--- src/rtl/pipe_pkg.sv ---
// rtl/pipe_pkg.sv - shared constants, occupancy type and halt-fold helper for the pipeline stage
package pipe_pkg;

    localparam int EXC_INST_MISALIGN = 0;
    localparam int EXC_MEM_MISALIGN  = 1;

    localparam int OCC_W = 2;
    typedef logic [OCC_W-1:0] occ_t;

    localparam occ_t OCC_EMPTY = occ_t'(0);
    localparam occ_t OCC_ONE   = occ_t'(1);
    localparam occ_t OCC_FULL  = occ_t'(2);

    // Any exception stops further issue exactly like a decoded halt.
    function automatic logic fold_halt(input logic halt, input logic any_exc);
        return halt | any_exc;
    endfunction

endpackage

--- src/rtl/pipe_entry_reg.sv ---
// rtl/pipe_entry_reg.sv - width-parametrised enable flop bank with async active-high reset
module pipe_entry_reg #(
    parameter int W = 8
) (
    input  logic         clk,
    input  logic         rst,
    input  logic         en,
    input  logic [W-1:0] d,
    output logic [W-1:0] q
);

    always_ff @(posedge clk or posedge rst) begin
        if (rst) begin
            q <= '0;
        end else if (en) begin
            q <= d;
        end
    end

endmodule

--- src/rtl/pipe_stage_skid.sv ---
// rtl/pipe_stage_skid.sv - pipeline stage with halt folding; PIPE_SKID_EN selects two-entry skid
module pipe_stage_skid
    import pipe_pkg::*;
#(
    parameter int DATA_W = 16,
    parameter int CTRL_W = 16,
    parameter int EXC_W  = 2
) (
    input  logic              clk,
    input  logic              rst,
    input  logic              in_valid,
    output logic              in_ready,
    input  logic [DATA_W-1:0] in_data,
    input  logic [CTRL_W-1:0] in_ctrl,
    input  logic              in_halt,
    input  logic [EXC_W-1:0]  in_exc,
    input  logic              flush,
    output logic              out_valid,
    input  logic              out_ready,
    output logic [DATA_W-1:0] out_data,
    output logic [CTRL_W-1:0] out_ctrl,
    output logic [EXC_W-1:0]  out_exc,
    output logic              out_halt,
    output logic [OCC_W-1:0]  occupancy
);

    // Entry layout, MSB first: {data, ctrl, exc, halt_f}.
    localparam int ENT_W = DATA_W + CTRL_W + EXC_W + 1;

    occ_t             occ_q;
    logic             halt_seen_q;
    logic [ENT_W-1:0] in_entry;
    logic [ENT_W-1:0] head_d;
    logic [ENT_W-1:0] head_q;
    logic             head_en;
    logic             accept;
    logic             consume;

    assign in_entry  = {in_data, in_ctrl, in_exc, fold_halt(in_halt, |in_exc)};
    assign out_valid = (occ_q != OCC_EMPTY);
    assign consume   = out_valid & out_ready;
    assign accept    = in_valid & in_ready;
    assign occupancy = occ_q;

`ifdef PIPE_SKID_EN
    logic [ENT_W-1:0] skid_q;
    logic             skid_en;

    // Ready depends on held state only, so no path from out_ready.
    assign in_ready = (occ_q != OCC_FULL) & ~halt_seen_q;
    assign head_d   = (occ_q == OCC_FULL) ? skid_q : in_entry;
    assign head_en  = ~flush & ((accept & ((occ_q == OCC_EMPTY) | consume)) |
                                ((occ_q == OCC_FULL) & consume));
    assign skid_en  = ~flush & accept & ~consume & (occ_q == OCC_ONE);

    pipe_entry_reg #(.W(ENT_W)) u_skid (
        .clk (clk),
        .rst (rst),
        .en  (skid_en),
        .d   (in_entry),
        .q   (skid_q)
    );
`else
    assign in_ready = (~out_valid | out_ready) & ~halt_seen_q;
    assign head_d   = in_entry;
    assign head_en  = ~flush & accept;
`endif

    pipe_entry_reg #(.W(ENT_W)) u_head (
        .clk (clk),
        .rst (rst),
        .en  (head_en),
        .d   (head_d),
        .q   (head_q)
    );

    always_ff @(posedge clk or posedge rst) begin
        if (rst) begin
            occ_q       <= OCC_EMPTY;
            halt_seen_q <= 1'b0;
        end else if (flush) begin
            occ_q       <= OCC_EMPTY;
            halt_seen_q <= 1'b0;
        end else begin
            occ_q <= occ_q + occ_t'(accept) - occ_t'(consume);
            if (accept && in_entry[0]) begin
                halt_seen_q <= 1'b1;
            end
        end
    end

    // Stale storage is never visible once the stage is empty.
    assign out_data = out_valid ? head_q[ENT_W-1 -: DATA_W]        : '0;
    assign out_ctrl = out_valid ? head_q[EXC_W+CTRL_W -: CTRL_W]   : '0;
    assign out_exc  = out_valid ? head_q[EXC_W -: EXC_W]           : '0;
    assign out_halt = out_valid & head_q[0];

endmodule
--- config.mk ---
export PLATFORM = ihp-sg13g2
export DESIGN_NAME = pipe_stage_skid
export DESIGN_NICKNAME = d
export VERILOG_FILES = /design/src/rtl/pipe_pkg.sv /design/src/rtl/pipe_entry_reg.sv /design/src/rtl/pipe_stage_skid.sv
export SDC_FILE = /design/constraint.sdc
export NUM_CORES = 1
export LEC_CHECK = 0
export ABC_AREA = 1
export BUFFER_PORTS_ARGS = -buffer_cell sg13g2_buf_2
export CAP_MARGIN = 20
export CORE_MARGIN = 18
export CORE_UTILIZATION = 45
export DETAILED_ROUTE_END_ITERATION = 6
export PLACE_DENSITY = 0.73
export SETUP_SLACK_MARGIN = 0.1
export SLEW_MARGIN = 40
export SYNTH_ARGS = -nofsm -noshare
export SYNTH_HDL_FRONTEND = slang
export SYNTH_HIERARCHICAL = 1
export SYNTH_SLANG_ARGS = --single-unit
--- constraint.sdc ---
create_clock -name clk -period 1.21 [get_ports clk]
set_input_delay 0.242 -clock clk [delete_from_list [all_inputs] [get_ports clk]]
set_output_delay 0.242 -clock clk [all_outputs]
set_load 0.1 [all_outputs]
Word level (Yosys, flattened, before mapping) --
Index checks and enable logic that the tools add are counted.
Word-level totals: flip-flop bits (word level) 38, latch bits 0, memory bits (writable) 0, bits in read-only memories 0, memories 0
Operators by class: add/subtract/negate cells 2, multipliers 0, divide/modulo/power cells 0, order comparisons 0, equal/unequal tests 0, shift operators 0, mux-type cells 6, bitwise logic cells 10, reductions and logical operators 4
Operators with widths (count):
- $mux W16 | 2
- $and A1 B1 Y1 | 5
- $mux W2 | 2
- $reduce_bool A2 Y1 | 2
- $not A1 Y1 | 3
- $add A2 B1 Y2 | 1
- $mux W1 | 2
- $or A1 B1 Y1 | 2
- $reduce_or A2 Y1 | 1
- $sub A2 B1 Y2 | 1
- $logic_and A1 B1 Y1 | 1

Longest topological paths before layout --
Gate-level depths: netlist of the first run.
depth after elaboration 8, gate-level depth with buffers 10

Modules after synthesis --
Netlist of the first run, hierarchy kept.
Modules (own cells, without submodules):
- pipe_entry_reg | times used 1, cells an instance 149, area an instance 2986.5 um2
- pipe_stage_skid | times used 1, cells an instance 69, area an instance 727.6 um2

Worst setup path before layout of the first run --
Ideal clock, no wire load.
kind reg-to-output, start register occ_q[0], in the netlist occupancy[0], end output port out_ctrl[0], arrival 1.619 ns, setup slack -0.651 ns, cell stages (with the launch flop) 6, path buffers 1, cell sequence dfrbpq_1 inv_4 nand2_2 inv_4 buf_1 nor2b_1
On the way: cells in the longest elaborated chain, start to end 2
RTL lines:
- start, declared | line pipe_stage_skid.sv:30 | occ_t occ_q;
- start signal, assigned | line pipe_stage_skid.sv:85 | occ_q <= occ_q + occ_t'(accept) - occ_t'(consume);
- $reduce_bool A2 Y1 | line pipe_stage_skid.sv:40 | assign out_valid = (occ_q != OCC_EMPTY);
- via out_valid | line pipe_stage_skid.sv:18 | output logic out_valid,
- $mux W16 | line pipe_stage_skid.sv:94 | assign out_ctrl = out_valid ? head_q[EXC_W+CTRL_W -: CTRL_W] : '0;
- end, declared | line pipe_stage_skid.sv:21 | output logic [CTRL_W-1:0] out_ctrl,
The timed path passes the listed nets, and every way through them passes these cells.

Worst setup path after layout of the first run --
start register occ_q[1], in the netlist occupancy[1], end output port out_ctrl[14]
On the way: cells in the longest elaborated chain, start to end 2
RTL lines (line):
- $reduce_bool A2 Y1 | pipe_stage_skid.sv:40
- $mux W16 | pipe_stage_skid.sv:94
Every way passes these cells.

==> impl_metrics.ini, run 1 <==
[run_status]
status = finished clean

[timing]
post-route-min-period_ns = 1.19
drv_slew = 0
rsz0062_at_grt = yes
slew_headroom = 0.914
hold_viol = 0
setup_viol = 0
totalNegativeSetupSlack_ns = 0
period_share = 0.981
drv_fanout = 0
tightest_slew_ns = 0.216
fmax_mhz = 843
finClkSkew_ns = 0.00337

[job]
max_cap_violations = 0

[cts]
clkTransAtPathRegs_ns = 0.04
cts_tree = built
cts_buffers = 9
htree_levels = 3
clock_latency_ns = 0.22
clock_path_buffers = 2
cts_sinks = 38
cts_root_buf = buf_4

[route]
drt_wl_total_um = 7990
antenna_left = 0
routedWlPerCell_um = 23.2
vias = 1703
dr.pass1.iters = 4
drc = 0
vias_per_cell = 4.95
detail_route.iter0.violations = 75

[placement]
hpwlAfterDp_um = 6190
gp_congestion = 0.505
io_buffers = 78
placed_cells = 317

[synthesis]
synthTopCellsByArea = dfrbpq_1 50%, nand2_2 19%, nand2_1 9.4%
synth_cells = 218
synth.top_cell.area_share = 0.501
syn_area_per_cell_sq_um = 17.0
synth_fp_nets = 258
ys_seq_area_frac = 0.501
synth_common_cells = 64 x nand2_2, 48 x nand2_1, 38 x dfrbpq_1, 35 x nor2b_1, 7 x inv_1
yosys_most_used_dff = dfrbpq_1
synth.distinct_cells = 18
synth.most_common_cell = nand2_2
synth_top_area_cell = dfrbpq_1
synth-seq-cells = 38
syn-cell-area_sq_mm = 0.00371
ys_warn_count = 4

[floorplan]
die_area_sq_mm = 0.0161
io_pins = 79
rows = 23
tapCellCount = 0
die_y_um = 127
start_util = 0.473
chipWidth_um = 127
core_area_sq_mm = 0.00785

[critical_path]
crit_chain = inv_4 > nand2_2 > inv_4 > buf_8 > buf_8 > nor2b_2 > buf_16
cp-start-kind = register
cp_slowest_cell = dfrbpq_2
cp_max_fo = 6
critPathBufInv = 5
max_stage_delay_ns = 0.20
critPathKind = register to output pin
crit_required_ns = 0.97
crit_family = buffers and inverters
endpoint_kind = output pin
crit_arrival_ns = 0.94

[worst_hold_path]
hp-class = input pin to register

[power_and_ir_drop]
peakVddDrop_v = 0.00812
leakage_nw = 192
power_density_mw_per_mm2 = 721

[finish]
final_nets = 384
ff_latch_area_sq_mm = 0.00187
multi_input_area_sq_mm = 0.00163
layout-drive-gt1-share = 0.666
num_antenna_cells = 0
nFillCells = 296
fin_util = 0.787
area_growth_pct = 66.1
final-instance-count-excl-fill = 344

[global_routing]
grt_pass1_wl_um = 11900
grt_usage = 0.0686
first_global_vias = 1798
grt_max_degree = 9
grt_overflow = 0
grt_antenna_before_repair = 0
flip-flops by register name, summed over array words and instances, names as in the netlist:
register / count
u_head/q: 35
halt_seen_q: 1
occupancy: 2
cell type report:
cell class | instances | area share
Timing Repair Buffer | 125 | 0.393
Sequential cell | 38 | 0.302
Multi-Input combinational cell | 158 | 0.264
Clock buffer | 9 | 0.0212
Inverter | 12 | 0.0182
Clock inverter | 2 | 0.00176
report_power, final:
part,total [W],internal [W],switching (W)
Clock,0.000552,0.000277,0.000275
Combinational,0.00175,0.000892,0.000854
Sequential,0.00215,0.00203,0.000116
Total,0.00445,0.00320,0.00125
stage by stage:
step                      hold slack [ns]  area, sq um  total power (W)  worst slack [ns]
after floorplan                     0.263         3910          0.00319            -0.187
after global placement              0.275         5460          0.00368             0.113
after detailed placement            0.278         5460          0.00371            0.0892
after CTS                           0.152         5940          0.00441            0.0141
after global routing                0.147         6170          0.00461           -0.0372
final                               0.162         6170          0.00445            0.0235
kinds of logic (layout without fill, tap and decap cells):
logic type             Yosys count  after routing  share of synthesized area
AND/OR/NAND/NOR                157            157                      0.392
flip-flops                      38             38                      0.501
buffers and inverters           22            148                      0.104
AO/OA/AOI/OAI                    1              1                    0.00244
path summary, 6_finish.rpt:
kind | from | cells past startpoint | slack, ns | to
setup / recovery | occupancy[1] | 7 | 0.02 | out_ctrl[14]
hold / removal | flush | 2 | 0.16 | halt_seen_q
setup reg to reg | occupancy[1] | 11 | 0.06 | u_head/q[23]
hold reg to reg | u_head/q[3] | 2 | 0.29 | u_head/q[3]
max in group asynchronous | rst | 4 | 0.52 | u_head/q[18]
min in group asynchronous | rst | 2 | 0.27 | halt_seen_q
timing repair:
action | CTS | global route
gates cloned | 0 | 0
setup buffers | 7 | 9
hold buffers | 0 | 0
resized for setup | 33 | 28
pin swaps | 1 | 2
hold endpoints to repair | 0 | 0
endpoints found under the setup margin | 36 | 70
layer usage:
| layer | routed length [um] | GRT usage | part of all wire | vias up |
|---|---|---|---|---|
| Metal5 | 0 | 0 | 0 | - |
| Metal4 | 69 | 0.000595 | 0.0086 | 0 |
| Metal2 | 4800 | 0.190 | 0.60 | 745 |
| Metal3 | 3120 | 0.0963 | 0.39 | 19 |
| Metal1 | - | - | - | 939 |
cell usage in the layout (no fill, tap or decap):
cell / instances
a21oi_1: 1
buf_1: 22
buf_16: 27
buf_2: 47
buf_4: 17
buf_8: 21
dfrbpq_1: 36
dfrbpq_2: 2
inv_1: 9
inv_16: 1
inv_2: 1
inv_4: 3
nand2_1: 40
nand2_2: 72
nand3_1: 2
nand4_1: 1
nor2_1: 1
nor2_2: 2
nor2b_2: 36
nor3_1: 2
or3_1: 1
Note: power is estimated with default switching activity, not from simulation.
==> run 2, diff against run 1 <==
--- a/config.mk
+++ b/config.mk
@@ -6,7 +6,7 @@
 export NUM_CORES = 1
 export LEC_CHECK = 0
 export ABC_AREA = 1
-export BUFFER_PORTS_ARGS = -buffer_cell sg13g2_buf_2
+export BUFFER_PORTS_ARGS = -buffer_cell sg13g2_buf_1
 export CAP_MARGIN = 20
 export CORE_MARGIN = 18
 export CORE_UTILIZATION = 45
==> run 2 against run 1 <==
  * Die area is the same
  * Global-route usage shrank 0.058 points
  * Critical endpoint is now out_data[14]
  * Non-clock buffer count shrank 11
  * Sequential share of layout area grew 3.5 points
  * Clock skew grew 0.0022 ns
  * Routed wire length shrank 5.6%
  * Critical path depth shrank 1
  * Sequential power is essentially flat
==> impl_metrics.ini, run 2 (synthesis results as in run 1) <==
[timing]
slew_headroom = 0.911
drv_slew = 0
drv_fanout = 0
tightest_slew_ns = 0.222
fmax_mhz = 892
rsz0062_at_grt = yes
post-route-min-period_ns = 1.12
hold_viol = 0
finClkSkew_ns = 0.00558
totalNegativeSetupSlack_ns = 0
setup_viol = 0
period_share = 0.927

[finish]
num_antenna_cells = 0
final_nets = 373
mostFrequentLayoutCell = nand2_2
area_growth_pct = 48.9
layout-drive-gt1-share = 0.586
nFillCells = 358
final-instance-count-excl-fill = 333
mostFrequentLayoutCells = 80 x nand2_2, 53 x buf_1, 46 x buf_8
ff_latch_area_sq_mm = 0.00187
largest_reg_flops = 35
multi_input_area_sq_mm = 0.00166
top_register = u_head/q

[cts]
cts_buffers = 9
cts_root_buf = buf_4
htree_levels = 3
cts_tree = built
clkTransAtPathRegs_ns = 0.04
cts_sinks = 38
clock_latency_ns = 0.23
holdBufCountCts = 0
clock_path_buffers = 2

[floorplan]
chipWidth_um = 127
tapCellCount = 0
start_util = 0.473
core_area_sq_mm = 0.00785
die_area_sq_mm = 0.0161
die_y_um = 127
io_pins = 79
rows = 23

[global_routing]
first_global_vias = 1777
grt_antenna_before_repair = 0
grt_overflow = 0
grt_pass1_wl_um = 11800
grt_max_degree = 9
grt_usage = 0.0681

[critical_path]
crit_arrival_ns = 0.88
crit_family = buffers and inverters
critPathBufInv = 4
cp_common_cell = buf_8
r2r_cells = 10
max_stage_delay_ns = 0.20
rr_endpoint = u_head/q[28]
ff2ff_setup_slack_ns = 0.12
reg2reg_from = occupancy[1]
cp_max_fo = 8
endpoint_kind = output pin
critPathKind = register to output pin
crit_chain = inv_4 > nand2_2 > inv_8 > buf_8 > nor2b_2 > buf_8
cp-start-kind = register
cp_slowest_cell = dfrbpq_2
crit_required_ns = 0.97

[worst_hold_path]
hold_depth = 3
hp-class = input pin to register
worstHoldStart = in_data[11]
hold_path_end = u_head/q[30]

[placement]
hpwlAfterDp_um = 6060
placed_cells = 311
io_buffers = 78
gp_congestion = 0.511

[route]
vias = 1611
dr.pass1.iters = 3
drc = 0
vias_per_cell = 4.84
detail_route.iter0.violations = 31
drt_wl_total_um = 7540
antenna_left = 0
routedWlPerCell_um = 22.6

[power_and_ir_drop]
peakVddDrop_v = 0.0109
power_density_mw_per_mm2 = 769
leakage_nw = 206

[job]
max_cap_violations = 0

[run_status]
status = finished clean
## run 2: changes by cell type in the layout (fill, tap and decap cells not counted), moves of 2 or more
cell / before / now
nand2_2: 72 / 80
buf_16: 27 / 3
buf_4: 17 / 15
buf_1: 22 / 53
nand2_1: 40 / 32
buf_2: 47 / 6
buf_8: 21 / 46
## run 2: cell type report
| class | instances | area share |
|---|---|---|
| repair buffers | 114 | 0.316 |
| inverters | 12 | 0.0216 |
| clock buffers | 9 | 0.0236 |
| multi-input cells | 158 | 0.300 |
| flip-flops and latches | 38 | 0.337 |
| clock inverters | 2 | 0.00197 |
## run 2: metrics by stage
step	setup WS [ns]	hold slack, ns	utilization	instance area [sq um]	total power, W
floorplan	-0.187	0.263	-	3910	0.00319
global route	0.0187	0.157	0.705	5530	0.00441
global placement	0.0593	0.274	0.633	4960	0.00354
finish	0.0885	0.180	0.705	5530	0.00425
detailed placement	0.0352	0.279	0.633	4960	0.00357
CTS	0.0728	0.170	0.664	5210	0.00420
## run 2: repair_timing
action	in CTS	in global routing
endpoints found under the setup margin	52	71
pin swaps	1	4
setup buffers	2	9
gates resized for setup	18	37
## run 2: where the power goes
| part | total, W | switching (W) | internal (W) |
|---|---|---|---|
| registers | 0.00215 | 0.000114 | 0.00203 |
| logic | 0.00154 | 0.000818 | 0.000717 |
| clock network | 0.000570 | 0.000292 | 0.000277 |
## run 2: worst max-delay path by stage
stage | start | to | slack (ns) | cells after the start
after floorplan | occupancy[0] | out_ctrl[0] | -0.19 | 5
after global placement | out_ready | u_head/q[17] | 0.06 | 9
after detailed placement | out_ready | u_head/q[28] | 0.04 | 9
after CTS | occupancy[0] | out_exc[1] | 0.07 | 6
after global routing | occupancy[1] | out_data[15] | 0.02 | 6
final | occupancy[1] | out_data[14] | 0.09 | 6
## run 2: routing by layer
| layer | share of wire | GRT usage | routed length (um) |
|---|---|---|---|
| Metal5 | 0 | 0 | 0 |
| Metal4 | 0.0020 | 0 | 15 |
| Metal3 | 0.41 | 0.104 | 3060 |
| Metal2 | 0.59 | 0.177 | 4460 |
## run 2: worst reg2reg max path: cells and delay by family (launching register included)
kind | cells | stage delay (ns)
simple gates | 6 | 0.48
buf+inv | 4 | 0.29
flops | 1 | 0.20
==> run 3, diff against run 2 <==
--- a/config.mk
+++ b/config.mk
@@ -7,11 +7,13 @@
 export LEC_CHECK = 0
 export ABC_AREA = 1
 export BUFFER_PORTS_ARGS = -buffer_cell sg13g2_buf_1
-export CAP_MARGIN = 20
+export CAP_MARGIN = 10
+export CELL_PAD_IN_SITES_DETAIL_PLACEMENT = 0
+export CELL_PAD_IN_SITES_GLOBAL_PLACEMENT = 2
 export CORE_MARGIN = 18
-export CORE_UTILIZATION = 45
+export CORE_UTILIZATION = 32
 export DETAILED_ROUTE_END_ITERATION = 6
-export PLACE_DENSITY = 0.73
+export PLACE_DENSITY_LB_ADDON = 0.1
 export SETUP_SLACK_MARGIN = 0.1
 export SLEW_MARGIN = 40
 export SYNTH_ARGS = -nofsm -noshare
==> run 3 against run 2 <==
  * Critical path depth did not move
  * Highest routed layer unchanged
  * Fmax is 0.56% lower
  * Non-clock buffer count grew 14
  * Die area grew 28%
  * Via count up 2.7%
  * Combinational power rose by 5%
  * Flip-flop and latch count unchanged
  * Hold slack got worse by 0.0085 ns
  * Sequential power about the same
==> impl_metrics.ini, run 3 (synthesis results as in run 1) <==
[run_status]
status = finished clean

[finish]
final_area_sq_mm = 0.00592
num_antenna_cells = 0
multi_input_area_sq_mm = 0.00171
top_register = u_head/q
layout-drive-gt1-share = 0.614
mostFrequentLayoutCell = nand2_2
ff_latch_area_sq_mm = 0.00187
final_nets = 387
fin_util = 0.522
nFillCells = 654
largest_reg_flops = 35
area_growth_pct = 59.3
mostFrequentLayoutCells = 95 x nand2_2, 64 x buf_1, 45 x buf_8

[global_routing]
grt_max_degree = 9
first_global_vias = 1781
grt_overflow = 0
grt_pass1_wl_um = 11600
grt_usage = 0.0518
grt_antenna_before_repair = 0

[cts]
cts_root_buf = buf_4
cts_tree = built
htree_levels = 3
holdBufCountCts = 0
clkTransAtPathRegs_ns = 0.04
cts_buffers = 9
clock_path_buffers = 2
cts_sinks = 38
clock_latency_ns = 0.23

[route]
vias = 1655
detail_route.iter0.violations = 35
drc = 0
drt_wl_total_um = 7690
antenna_left = 0
routedWlPerCell_um = 22.2
dr.pass1.iters = 4
vias_per_cell = 4.77

[timing]
rsz0062_at_grt = yes
fmax_mhz = 887
final.setup.worst_slack_ns = 0.0821
hold_viol = 0
period_share = 0.932
post-route-min-period_ns = 1.13
slew_headroom = 0.913
whs_ns = 0.171
drv_fanout = 0
setup_viol = 0
drv_slew = 0
finClkSkew_ns = 0.00531
tightest_slew_ns = 0.217

[critical_path]
reg2reg_from = occupancy[1]
crit_required_ns = 0.97
critPathKind = register to output pin
ff2ff_setup_slack_ns = 0.10
r2r_cells = 13
endpoint_kind = output pin
rr_endpoint = occupancy[1]
cp_max_fo = 8
crit_chain = inv_4 > nand2_2 > inv_8 > buf_16 > nor2b_2 > buf_8
cp-start-kind = register
max_stage_delay_ns = 0.20
cp_slowest_cell = dfrbpq_2
crit_arrival_ns = 0.89

[floorplan]
chipWidth_um = 144
die_area_sq_mm = 0.0207
start_util = 0.328
io_pins = 79
rows = 28
die_y_um = 144
core_area_sq_mm = 0.0113
tapCellCount = 0

[placement]
io_buffers = 78
hpwlAfterDp_um = 6120
gp_congestion = 0.530
post_dp_cell_area_sq_mm = 0.00501
place_ws_ns = 0.0650

[worst_hold_path]
hp-class = input pin to register
hold_path_end = u_head/q[18]
hold_depth = 3
worstHoldStart = in_ctrl[15]

[power_and_ir_drop]
peakVddDrop_v = 0.00923
power_w = 0.00433
leakage_nw = 400
power_density_mw_per_mm2 = 732

[job]
max_cap_violations = 0
==> run 3: repair_timing <==
action,4_1_cts,5_1_grt
resized for setup,19,56
pin swaps,1,14
endpoints found under the setup margin,41,67
setup buffers,5,19
==> run 3: per-stage QoR <==
stage | TNS [ns] | std cells
5_1_grt | 0 | 347
3_5_place_dp | 0 | 312
4_1_cts | 0 | 328
3_3_place_gp | 0 | 312
2_1_floorplan | -12.17 | 218
6_report | 0 | 347
==> run 3: where the power goes <==
group	total [W]	switching, W	internal (W)
Clock	0.000577	0.000299	0.000278
Combinational	0.00162	0.000834	0.000783
Sequential	0.00213	0.000103	0.00203
==> run 3: cell type report <==
cell class	count	area share
repair buffers	128	0.351
clock inverters	2	0.00184
inverters	12	0.0202
multi-input cells	158	0.289
clock buffers	9	0.0221
flip-flops and latches	38	0.315
==> run 3: worst max-delay path by stage <==
stage          slack (ns)    startpoint  cells after the start            to
2_1_floorplan       -0.19  occupancy[0]                      5   out_ctrl[0]
3_3_place_gp         0.08     out_ready                     10  u_head/q[10]
3_5_place_dp         0.06     out_ready                     10  u_head/q[10]
4_1_cts              0.06  occupancy[0]                      6  out_data[15]
5_1_grt             0.009  occupancy[1]                      6   out_data[8]
6_report             0.08  occupancy[1]                      6  out_data[15]
==> run 3: critical path, delay by kind of cell, from the launching register on <==
family	cells	cell delay, ns
buffers and inverters	4	0.31
flip-flops	1	0.20
AND/OR/NAND/NOR	2	0.15
==> run 3: routing by layer <==
metal   wire, um  GRT usage  up-vias
Metal3      3510     0.0892        4
Metal4        58          0        0
Metal5         0          0        -
Metal2      4130      0.121      706
Metal1         -          -      945
